`src/rtl/roachf_2048ch_seed_noise_gen.sv`:
```
// rtl/roachf_2048ch_seed_noise_gen.sv - seeded 32-bit Galois LFSR noise source with channel index and sync
module roachf_2048ch_seed_noise_gen #(
    parameter int          N_CHAN   = 2048,
    parameter int          CH_W     = 11,
    parameter logic [31:0] TAP_MASK = 32'h80200003
) (
    input  logic            user_clk,
    input  logic            user_rst_n,
    input  logic [31:0]     seed_data,
    input  logic            sync_in,
    input  logic            en,
    output logic [7:0]      noise_out,
    output logic            valid_out,
    output logic            sync_out,
    output logic [CH_W-1:0] chan_idx,
    output logic            seed_loaded,
    output logic            seed_pending
);

    localparam logic [CH_W-1:0] CH_LAST = CH_W'(N_CHAN - 1);

    logic [31:0]     r_seed_q1;
    logic [31:0]     r_seed_q2;
    logic [31:0]     r_loaded_seed;
    logic [31:0]     r_pending_seed;
    logic            r_seed_pending;
    logic            r_seed_loaded;
    logic [31:0]     r_lfsr;
    logic            r_valid;
    logic            r_sync;
    logic [CH_W-1:0] r_chan;

    logic            w_qualify;
    logic            w_load;
    logic [31:0]     w_seed_eff;
    logic [31:0]     w_lfsr_step;

    // A seed counts only once it has been stable across both capture stages.
    assign w_qualify   = (r_seed_q1 == r_seed_q2) && (r_seed_q2 != r_loaded_seed);
    assign w_load      = sync_in && r_seed_pending;
    assign w_seed_eff  = (r_pending_seed == 32'h0) ? 32'h00000001 : r_pending_seed;
    assign w_lfsr_step = (r_lfsr >> 1) ^ (r_lfsr[0] ? TAP_MASK : 32'h0);

    always_ff @(posedge user_clk) begin
        if (!user_rst_n) begin
            r_seed_q1 <= 32'h0;
            r_seed_q2 <= 32'h0;
        end else begin
            r_seed_q1 <= seed_data;
            r_seed_q2 <= r_seed_q1;
        end
    end

    // A load wins over a same-cycle qualification; the newer seed re-qualifies next cycle.
    always_ff @(posedge user_clk) begin
        if (!user_rst_n) begin
            r_loaded_seed  <= 32'h0;
            r_pending_seed <= 32'h0;
            r_seed_pending <= 1'b0;
            r_seed_loaded  <= 1'b0;
        end else begin
            r_seed_loaded <= w_load;
            if (w_load) begin
                r_loaded_seed  <= r_pending_seed;
                r_seed_pending <= 1'b0;
            end else if (w_qualify) begin
                r_pending_seed <= r_seed_q2;
                r_seed_pending <= 1'b1;
            end
        end
    end

    always_ff @(posedge user_clk) begin
        if (!user_rst_n) begin
            r_lfsr <= 32'h00000001;
        end else if (w_load) begin
            r_lfsr <= w_seed_eff;
        end else if (en) begin
            r_lfsr <= w_lfsr_step;
        end
    end

    always_ff @(posedge user_clk) begin
        if (!user_rst_n) begin
            r_valid <= 1'b0;
            r_sync  <= 1'b0;
            r_chan  <= '0;
        end else begin
            r_valid <= en;
            r_sync  <= sync_in;
            if (sync_in || (r_chan == CH_LAST)) begin
                r_chan <= '0;
            end else begin
                r_chan <= r_chan + CH_W'(1);
            end
        end
    end

    assign noise_out    = r_lfsr[7:0];
    assign valid_out    = r_valid;
    assign sync_out     = r_sync;
    assign chan_idx     = r_chan;
    assign seed_loaded  = r_seed_loaded;
    assign seed_pending = r_seed_pending;

endmodule

```
`config.mk`:
```
export PLATFORM = asap7
export DESIGN_NAME = roachf_2048ch_seed_noise_gen
export DESIGN_NICKNAME = d
export VERILOG_FILES = /design/src/rtl/roachf_2048ch_seed_noise_gen.sv
export SDC_FILE = /design/constraint.sdc
export NUM_CORES = 1
export LEC_CHECK = 0
export BUFFER_PORTS_ARGS = -buffer_cell BUFx4_ASAP7_75t_R
export CORE_MARGIN = 0.5
export CORE_UTILIZATION = 55
export CORNER = TC
export CTS_CLUSTER_DIAMETER = 10
export CTS_CLUSTER_SIZE = 40
export DETAILED_ROUTE_END_ITERATION = 10
export GPL_ROUTABILITY_DRIVEN = 1
export PLACE_DENSITY = 0.84
export SETUP_SLACK_MARGIN = 50.0
export SLEW_MARGIN = 10
export SYNTH_ARGS = -nofsm -noshare
export SYNTH_HDL_FRONTEND = slang
export SYNTH_SLANG_ARGS = --single-unit
```
`constraint.sdc`:
```
# times in ps, capacitances in fF
create_clock -name user_clk -period 570 [get_ports user_clk]
set_input_delay 85.5 -clock user_clk [delete_from_list [all_inputs] [get_ports user_clk]]
set_output_delay 85.5 -clock user_clk [all_outputs]
set_load 5 [all_outputs]
```
# After elaboration in Yosys (flattened, before gate mapping)
# Index checks and enable logic that the tools add are counted.
[totals]
regBits = 175
inputBits = 36
output_inout_bits = 23
elab_cells = 29
[op_classes]
n_addsub = 1
eq_ne = 3
mux = 4
bitwise = 3
n_reduce_logical = 8
[op_table]
columns = ["op", "count"]
rows = [
  ["32-bit 2-to-1 mux", 4],
  ["32-bit equality test", 1],
  ["32-bit zero test", 1],
  ["32-bit != test", 1],
  ["31-bit by 32-bit XOR with 32-bit output", 1],
  ["11-bit by 1-bit adder with 11-bit output (second input constant)", 1],
  ["11-bit equality test (second input constant)", 1],
  ["2-bit OR reduction", 2],
  ["1-bit logical AND", 2],
  ["1-bit inverter", 2],
  ["2-bit AND reduction", 1],
  ["2-bit nonzero test", 1],
  ["1-bit logical OR", 1],
]

# Depth between registers and ports, before layout
# Gate-level depths: netlist of run 1.
[logic_depth]
ltp_word = 4
ltp_mapped = 7
mapped_depth_nobuf = 6

# Worst setup path after synthesis of run 1
# OpenSTA, ideal clock, no wires.
[synth_path]
path_kind = "reg-to-reg"
from = "register r_seed_q2[27]"
to = "register r_pending_seed[1]"
setup_time_ps = 21.2
arrival_ps = 302.7
required_time_ps = 548.8
slack_ps = 246.1
path_stages_with_launch = 8
n_path_buf = 1
synth_period_minus_slack_ps = 323.9
path_cell_list = "DFFHQNx1 > XOR2x1 > OR4x1 > OR5x1 > OR4x1 > OR3x2 > BUFx6f > AOI221x1"
[synth_between]
elab_chain_cells = 3
elab_cells_between_ends = 4
classes_between = "2 x eq/ne; 2 x reduce/logical"
[synth_rtl]
columns = ["item", "line_no", "text"]
rows = [
  ["from (decl)", "23", "logic [31:0] r_seed_q2;"],
  ["from (signal assigned)", "50", "r_seed_q2 <= r_seed_q1;"],
  ["32-bit equality test / 32-bit != test (equally long branches)", "39", "assign w_qualify = (r_seed_q1 == r_seed_q2) && (r_seed_q2 != r_loaded_seed);"],
  ["1-bit logical AND (*)", "39", ""],
  ["2-bit AND reduction (no source line) (*)", "--", ""],
  ["to (signal assigned)", "67", "r_pending_seed <= r_seed_q2;"],
  ["to (decl)", "25", "logic [31:0] r_pending_seed;"],
]
# Every way passes the cells marked *; elsewhere a longest branch is shown, timed or not.
# A chain may end at the register's enable or synchronous reset.

# Worst setup path in the final report of run 1
[layout_path]
from = "register r_seed_q2[27]"
to = "register r_pending_seed[5]"
# Same word-level chain as after synthesis.

==> results.sh, run 1 <==
export IMPL_diodes=0
export IMPL_drt_first_iter_violations=168
export IMPL_path_cells="XOR2x1 -> OR4x1 -> OR5x1 -> OR4x1 -> NOR2x1 -> BUFx3 -> AOI221x1"
export IMPL_fp_dieW_um=14.97
export IMPL_dieArea_sq_um=224.0
export IMPL_start_util=0.5613
export IMPL_synth_seq_cells=175
export IMPL_ctsHoldBuffers=0
export IMPL_clock_skew_final_ps=7.317
export IMPL_cts_repair_resized=0
export IMPL_crit_type="flop to flop"
export IMPL_reg2regPathDepth=7
export IMPL_grt_start_max_net_pins=70
export IMPL_dpl_hpwl_mm=1.256
export IMPL_first_pass_iters=3
export IMPL_drive_above_1_share=0.4327
export IMPL_end_kind="flop"
export IMPL_pwr_density_cell_nw_per_um2=6390
export IMPL_core_area_sq_um=191.1
export IMPL_slew_headroom=0.1227
export IMPL_layout_commonest_cell="DFFHQNx1"
export IMPL_grt_pass1_vias=5641
export IMPL_yosys_warnings=1
export IMPL_vias_per_cell=7.194
export IMPL_slew_violations=0
export IMPL_synth_area_per_cell_sq_um=0.1504
export IMPL_post_route_util=0.6273
export IMPL_cp_top_family="simple AND/OR/NAND/NOR gates"
export IMPL_place_gp_congestion=0.5753
export IMPL_hold_depth=2
export IMPL_dp_slack_ps=197.7
export IMPL_synth_cell_types=27
export IMPL_port_buffers=58
export IMPL_postCtsSetupBuffers=0
export IMPL_hold_path_class="input port to flop"
export IMPL_htreeDepth=4
export IMPL_synth_cells=713
export IMPL_rsz0062_at_grt="no"
export IMPL_finalCritPeriodShare=0.6753
export IMPL_grt_overflow=0
export IMPL_status="finished clean"
export IMPL_ys_top_cells_by_area="DFFHQNx1 (48%), NOR2x1 (6.9%), AOI221x1 (6.1%)"
export IMPL_fmax_ghz=2.598
export IMPL_p_leak_nw=106.0
export IMPL_clock_sinks=175
export IMPL_cts_tree="done"
export IMPL_maxCapViolCount=0
export IMPL_cp_arrival_ps=458
export IMPL_io_pins=59
export IMPL_cts_made_buffers=17
export IMPL_hold_end="r_seed_q1[29]$_SDFF_PN0_"
export IMPL_clk_pin_slew_ps=22
export IMPL_die_y_um=14.97
export IMPL_synth_area_sq_um=107.3
export IMPL_synth_top_area_frac=0.4757
export IMPL_r2r_end="r_pending_seed[5]$_SDFFE_PN0P_"
export IMPL_routed_wl_mm=1.779
export IMPL_clock_root_buffer="BUFx4"
export IMPL_clock_path_buffers=2
export IMPL_critPathRequiredTime_ps=643
export IMPL_max_vdd_ir_drop_mv=2.617
export IMPL_nets=781
export IMPL_grt_pass1_wl_mm=2.854
export IMPL_yosysSeqAreaShare=0.4757
export IMPL_synthToLayoutAreaGrowth_pct=11.76
export IMPL_reg2reg_slack_ps=185
export IMPL_finalHoldViolCount=0
export IMPL_track_usage=0.09949
export IMPL_route_vias_total=6187
export IMPL_synth_fp_nets=749
export IMPL_tns_ps=0
export IMPL_drc=0
export IMPL_slowest_delay_ps=65
export IMPL_critPathLaunchType="flop"
export IMPL_yosysTopAreaCell="DFFHQNx1"
export IMPL_layout_common_cells="DFFHQNx1 (175), NOR2x1 (84), AND2x2 (73)"
export IMPL_num_rows=51
export IMPL_period_needed_ps=384.9
export IMPL_drtAntennaViolNets=0
export IMPL_worst_path_max_fanout=13
export IMPL_tightestPinTransition_ps=280.7
export IMPL_setup_viol=0
export IMPL_crit_buf_inv=1
export IMPL_crit_path_frequent_cell="OR4x1"
export IMPL_finalPower_mw=0.7661
export IMPL_hold_path_startpoint="seed_data[29]"
export IMPL_setup_ws_ps=185.1
export IMPL_clk_latency_ps=87
export IMPL_crit_slowest_cell="DFFHQNx1"
export IMPL_timing_rr_start="r_seed_q2[27]$_SDFF_PN0_"
export IMPL_wl_per_cell_um=2.069
how the worst max path moves through the flow:
stage | startpoint | end | slack (ps) | depth (start not counted)
after floorplan | r_seed_q2[27]$_SDFF_PN0_ | r_pending_seed[1]$_SDFFE_PN0P_ | 246 | 7
after global routing | r_seed_q2[27]$_SDFF_PN0_ | r_pending_seed[4]$_SDFFE_PN0P_ | 179 | 7
after CTS | r_seed_q2[27]$_SDFF_PN0_ | r_pending_seed[4]$_SDFFE_PN0P_ | 190 | 7
after detailed placement | en | r_lfsr[23]$_SDFFE_PN0P_ | 198 | 4
after global placement | en | r_lfsr[23]$_SDFFE_PN0P_ | 201 | 4
final | r_seed_q2[27]$_SDFF_PN0_ | r_pending_seed[5]$_SDFFE_PN0P_ | 185 | 7
cell families (layout without fill, tap and decap cells):
group | Yosys count | count (layout) | share of synthesized area
AND/OR/NAND/NOR | 244 | 244 | 0.2040
flip-flops | 175 | 175 | 0.4757
AO/OA/AOI/OAI | 134 | 134 | 0.1653
buffers and inverters | 93 | 138 | 0.05464
XOR/XNOR | 67 | 67 | 0.1003
cell usage after synthesis, drive strengths merged:
cell type and count:
AND2 73, AND3 8, AND4 15, AND5 4, AO21 6, AO22 1
AO221 1, AO32 1, AOI221 32, BUF 52, DFFHQN 175, INV 41
NAND2 41, NOR2 84, OA21 53, OA211 33, OAI22 7, OR2 4
OR3 4, OR4 9, OR5 2, XNOR2 34, XOR2 33
metal layers:
metal | up-vias | wire [um] | track usage
M4 | 29 | 123 | 0.02747
M6 | 0 | 0 | 0
M3 | 302 | 872 | 0.1893
M7 | - | 0 | 0
M2 | 3415 | 757 | 0.2479
M5 | 0 | 26 | 0.02271
M1 | 2441 | - | -
sequential cells by signal, indices dropped and copies added (netlist names):
| signal | cells |
|---|---|
| sync_out | 1 |
| seed_pending | 1 |
| r_pending_seed | 32 |
| valid_out | 1 |
| r_lfsr | 32 |
| chan_idx | 11 |
| r_seed_q2 | 32 |
| seed_loaded | 1 |
| r_seed_q1 | 32 |
| r_loaded_seed | 32 |
cell type report:
type	count	area (sq um)
fill	855	71.22
sequential	175	51.03
multi-input combinational	445	50.37
timing repair buffer	65	6.648
clock buffer	18	3.805
clock inverter	14	3.237
tap	102	2.974
inverter	41	1.808
stage by stage:
stage          hold slack (ps)  std cells  area [sq um]
2_1_floorplan            54.44        713         107.3
3_3_place_gp             56.69        828         112.8
3_5_place_dp             56.23        828         112.8
4_1_cts                  22.56        860         119.9
5_1_grt                  18.15        860         119.9
6_report                 22.31        860         119.9
power by group:
group | total (mW) | switching [mW] | leakage, nW | internal, mW
combinational | 0.0668 | 0.0264 | 59.2 | 0.0403
sequential | 0.382 | 0.00943 | 39.0 | 0.373
clock | 0.317 | 0.159 | 7.84 | 0.158
(Power assumes the default switching activity.)
==> run 2: changes to the inputs <==
--- a/config.mk
+++ b/config.mk
@@ -7,13 +7,13 @@
 export LEC_CHECK = 0
 export BUFFER_PORTS_ARGS = -buffer_cell BUFx4_ASAP7_75t_R
 export CORE_MARGIN = 0.5
-export CORE_UTILIZATION = 55
+export CORE_UTILIZATION = 54
 export CORNER = TC
 export CTS_CLUSTER_DIAMETER = 10
 export CTS_CLUSTER_SIZE = 40
 export DETAILED_ROUTE_END_ITERATION = 10
 export GPL_ROUTABILITY_DRIVEN = 1
-export PLACE_DENSITY = 0.84
+export PLACE_DENSITY = 0.85
 export SETUP_SLACK_MARGIN = 50.0
 export SLEW_MARGIN = 10
 export SYNTH_ARGS = -nofsm -noshare
==> constraint.sdc (replaced) <==
# times in ps, capacitances in fF
create_clock -name user_clk -period 310 [get_ports user_clk]
set_input_delay 46.5 -clock user_clk [delete_from_list [all_inputs] [get_ports user_clk]]
set_output_delay 46.5 -clock user_clk [all_outputs]
set_load 5 [all_outputs]
==> results.sh, run 2 (same netlist as run 1, synthesis figures left out) <==
export IMPL_dpl_hpwl_mm=1.322
export IMPL_finalHoldViolCount=0
export IMPL_grt_overflow=0
export IMPL_die_y_um=15.09
export IMPL_track_usage=0.1039
export IMPL_violations="setup timing"
export IMPL_htreeDepth=4
export IMPL_synthToLayoutAreaGrowth_pct=18.87
export IMPL_routed_wl_mm=1.948
export IMPL_tightestPinTransition_ps=140.3
export IMPL_grt_pass1_vias=6171
export IMPL_layout_commonest_cell="DFFHQNx1"
export IMPL_clock_path_buffers=2
export IMPL_route_vias_total=6735
export IMPL_drtAntennaViolNets=0
export IMPL_clock_root_buffer="BUFx4"
export IMPL_pwr_density_cell_nw_per_um2=11390
export IMPL_wl_per_cell_um=2.023
export IMPL_slew_headroom=0.5614
export IMPL_drc=0
export IMPL_fmax_ghz=3.031
export IMPL_vias_per_cell=6.994
export IMPL_finalPower_mw=1.452
export IMPL_io_pins=59
export IMPL_slew_violations=0
export IMPL_clk_pin_slew_ps=17
export IMPL_rsz0062_at_grt="yes"
export IMPL_grt_start_max_net_pins=87
export IMPL_clk_latency_ps=85
export IMPL_finalCritPeriodShare=1.064
export IMPL_place_gp_congestion=0.5590
export IMPL_cp_arrival_ps=393
export IMPL_setup_ws_ps=-19.88
export IMPL_holdWs_ps=5.944
export IMPL_core_area_sq_um=197.1
export IMPL_port_buffers=58
export IMPL_grt_pass1_wl_mm=3.007
export IMPL_worst_path_max_fanout=14
export IMPL_status="finished with violations"
export IMPL_num_rows=52
export IMPL_start_util=0.5442
export IMPL_tns_ps=-553.7
export IMPL_nets=882
export IMPL_fp_dieW_um=15.09
export IMPL_num_fill_cells=775
export IMPL_setup_viol=32
export IMPL_critPathLaunchType="flop"
export IMPL_crit_type="flop to flop"
export IMPL_cts_made_buffers=17
export IMPL_drt_first_iter_violations=130
export IMPL_diodes=0
export IMPL_p_leak_nw=119.7
export IMPL_clock_skew_final_ps=6.143
export IMPL_drive_above_1_share=0.5017
export IMPL_layout_common_cells="DFFHQNx1 (175), NOR2x1 (83), AND2x2 (71)"
export IMPL_dp_slack_ps=-4.641
export IMPL_dieArea_sq_um=227.8
export IMPL_period_needed_ps=329.9
export IMPL_max_vdd_ir_drop_mv=5.272
export IMPL_first_pass_iters=4
export IMPL_cts_tree="done"
export IMPL_critPathRequiredTime_ps=373
export IMPL_hold_path_class="input port to flop"
export IMPL_clock_sinks=175
export IMPL_maxCapViolCount=0
export IMPL_end_kind="flop"
==> run 2: cell count changes in the layout (fill, tap and decap cells not counted), sizes merged <==
cell,delta
BUF,+108
CKINVDC,-7
==> run 2: worst paths after layout <==
check	from	endpoint	slack [ps]	depth (start not counted)
max reg2reg	r_seed_q2[24]$_SDFF_PN0_	r_pending_seed[18]$_SDFFE_PN0P_	-20	7
max	r_seed_q2[24]$_SDFF_PN0_	r_pending_seed[18]$_SDFFE_PN0P_	-20	7
min reg2reg	r_seed_q1[5]$_SDFF_PN0_	r_seed_q2[5]$_SDFF_PN0_	54	1
min	seed_data[1]	r_seed_q1[1]$_SDFF_PN0_	6	3
==> run 2: final cells by class <==
class / count / area [sq um] / area share
flip-flops and latches: 175 / 51.03 / 0.4002
clock buffers: 25 / 4.986 / 0.03911
well taps: 104 / 3.033 / 0.02379
inverters: 41 / 1.823 / 0.01429
multi-input cells: 445 / 50.55 / 0.3965
repair buffers: 166 / 15.15 / 0.1188
clock inverters: 7 / 0.9331 / 0.007318
==> run 2: critical path: stages, from the launching register on <==
cell	delay [ps]
DFFHQNx1	60
XOR2x2	31
OR4x1	42
OR4x1	40
OR4x1	40
OR3x2	44
BUFx6f	29
AOI221x1	20
==> run 2: per-layer routing <==
layer	vias up	GRT usage	wire length, um
M2	3718	0.2418	746
M3	335	0.2083	1001
M6	0	0	0
M1	2642	-	-
M4	40	0.02943	160
M5	0	0.02677	40
M7	-	0	0
==> run 2: repair_timing <==
item,in CTS,in global routing
endpoints found under the hold margin,34,24
gates resized for setup,0,9
hold buffers,33,24
pin swaps,7,4
setup buffers,5,6
endpoints found under the setup margin,44,66
==> run 2: stage by stage <==
stage,utilization,instances,instance area (sq um)
6_report,0.6468,963,127.5
5_1_grt,0.6468,963,127.5
4_1_cts,0.6336,933,124.9
3_5_place_dp,0.5891,863,116.1
3_3_place_gp,0.5891,863,116.1
2_1_floorplan,-,713,107.4
==> run 2: report_power, final <==
| group | total [mW] | switching, mW | internal [mW] |
|---|---|---|---|
| logic | 0.146 | 0.0569 | 0.0887 |
| registers | 0.703 | 0.0154 | 0.687 |
| clock network | 0.603 | 0.260 | 0.343 |
| total | 1.45 | 0.332 | 1.12 |
==> run 3: changes to the inputs <==
--- a/config.mk
+++ b/config.mk
@@ -13,6 +13,7 @@
 export CTS_CLUSTER_SIZE = 40
 export DETAILED_ROUTE_END_ITERATION = 10
 export GPL_ROUTABILITY_DRIVEN = 1
+export GPL_TIMING_DRIVEN = 0
 export PLACE_DENSITY = 0.85
 export SETUP_SLACK_MARGIN = 50.0
 export SLEW_MARGIN = 10
==> results.sh, run 3 (same netlist as run 1, synthesis figures left out) <==
export IMPL_dr_wl_m3_mm=1.101
export IMPL_period_needed_ps=332.5
export IMPL_violations="setup timing"
export IMPL_clock_path_buffers=2
export IMPL_max_vdd_ir_drop_mv=4.347
export IMPL_clock_skew_final_ps=6.756
export IMPL_track_usage=0.1112
export IMPL_start_util=0.5442
export IMPL_route_vias_total=6978
export IMPL_wl_m4_um=193
export IMPL_critPathLaunchType="flop"
export IMPL_dp_cells=874
export IMPL_end_kind="flop"
export IMPL_pwr_density_cell_nw_per_um2=10890
export IMPL_crit_type="flop to flop"
export IMPL_slew_violations=0
export IMPL_finalHoldViolCount=0
export IMPL_cp_arrival_ps=400
export IMPL_first_pass_iters=4
export IMPL_cts_tree="done"
export IMPL_setup_viol=32
export IMPL_crit_slowest_cell="DFFHQNx1"
export IMPL_clock_root_buffer="BUFx4"
export IMPL_drc=0
export IMPL_layout_commonest_cell="DFFHQNx1"
export IMPL_io_pins=59
export IMPL_post_route_util=0.6602
export IMPL_layout_common_cells="DFFHQNx1 (175), BUFx2 (104), NOR2x1 (83)"
export IMPL_critPathRequiredTime_ps=378
export IMPL_hold_path_class="input port to flop"
export IMPL_slowest_delay_ps=59
export IMPL_wl_per_cell_um=2.098
export IMPL_fmax_ghz=3.008
export IMPL_synthToLayoutAreaGrowth_pct=21.33
export IMPL_core_area_sq_um=197.1
export IMPL_port_buffers=57
export IMPL_num_fill_cells=808
export IMPL_drive_above_1_share=0.5277
export IMPL_clock_sinks=175
export IMPL_drtAntennaViolNets=0
export IMPL_slew_headroom=0.6620
export IMPL_maxCapViolCount=0
export IMPL_fp_dieW_um=15.09
export IMPL_wl_m2_um=789
export IMPL_dp_slack_ps=-26.38
export IMPL_cp_top_family="simple AND/OR/NAND/NOR gates"
export IMPL_dieArea_sq_um=227.8
export IMPL_finalPower_mw=1.417
export IMPL_grt_overflow=0
export IMPL_die_y_um=15.09
export IMPL_status="finished with violations"
export IMPL_num_rows=52
export IMPL_crit_buf_inv=1
export IMPL_place_gp_congestion=0.5917
export IMPL_rsz0062_at_grt="yes"
export IMPL_dpl_hpwl_mm=1.435
export IMPL_tightestPinTransition_ps=108.2
export IMPL_vias_per_cell=6.936
export IMPL_path_cells="XOR2x2 -> OR4x1 -> OR4x1 -> OR4x1 -> OR3x2 -> BUFx6f -> AOI221x1"
export IMPL_cts_made_buffers=17
export IMPL_htreeDepth=4
export IMPL_worst_path_max_fanout=10
export IMPL_drt_first_iter_violations=141
export IMPL_diodes=0
export IMPL_routed_wl_mm=2.111
export IMPL_nets=926
export IMPL_p_leak_nw=123.0
export IMPL_crit_path_frequent_cell="OR4x1"
export IMPL_grt_start_max_net_pins=17
export IMPL_grt_pass1_vias=6207
export IMPL_clk_pin_slew_ps=19
export IMPL_clk_latency_ps=87
export IMPL_finalCritPeriodShare=1.073
export IMPL_grt_pass1_wl_mm=3.133
export IMPL_fin_cells=1006
export IMPL_setup_ws_ps=-22.50
[run 3: cell types whose count changed in the layout (fill, tap and decap cells not counted), sizes merged]
cell and delta:
BUF +38, INV +5
[run 3: worst min-delay path: stages]
cell	delay [ps]
BUFx2	15
BUFx4	24
AND2x2	19
[run 3: layout make-up]
type	count	area, sq um	area share
Buffer	52	4.155	0.03193
Clock buffer	19	3.922	0.03014
Clock inverter	12	1.429	0.01098
Inverter	41	1.881	0.01445
Multi-Input combinational cell	445	50.61	0.3889
Sequential cell	175	51.03	0.3921
Tap cell	104	3.033	0.02330
Timing Repair Buffer	158	14.08	0.1082
[run 3: worst paths after layout]
path	startpoint	endpoint	slack, ps	cells after the start
setup reg to reg	r_seed_q1[13]$_SDFF_PN0_	r_pending_seed[7]$_SDFFE_PN0P_	-23	7
setup / recovery	r_seed_q1[13]$_SDFF_PN0_	r_pending_seed[7]$_SDFFE_PN0P_	-23	7
hold / removal	seed_data[29]	r_seed_q1[29]$_SDFF_PN0_	4	3
hold reg to reg	r_seed_q1[31]$_SDFF_PN0_	r_seed_q2[31]$_SDFF_PN0_	53	1
[run 3: stage by stage]
stage          instance area, sq um  hold WS (ps)  setup TNS [ps]
6_report                      130.1         3.996          -621.4
5_1_grt                       130.1       -0.1253          -881.7
4_1_cts                       127.1        0.9647          -496.8
3_5_place_dp                  116.3         56.19          -817.3
3_3_place_gp                  116.3         56.13          -658.6
2_1_floorplan                 107.4         52.55          -65.86
[run 3: what timing repair did]
item	CTS	global route
hold buffers	35	26
hold endpoints to repair	34	26
endpoints found under the setup margin	54	75
cloned	1	0
setup buffers	30	9
gates resized for setup	5	19
pin swaps	11	6
[run 3: report_power, final]
part	switching, mW	leakage (nW)	total (mW)	internal [mW]
Clock	0.274	7.41	0.561	0.287
Combinational	0.0601	76.6	0.154	0.0942
Sequential	0.0156	39.0	0.702	0.686
[run 3: layer usage]
| layer | vias up | track usage | part of all wire |
|---|---|---|---|
| M1 | 2729 | - | - |
| M2 | 3810 | 0.2577 | 0.37 |
| M3 | 400 | 0.2300 | 0.52 |
| M4 | 39 | 0.02960 | 0.091 |
| M5 | 0 | 0.02188 | 0.013 |
| M6 | 0 | 0 | 0 |
| M7 | - | 0 | 0 |
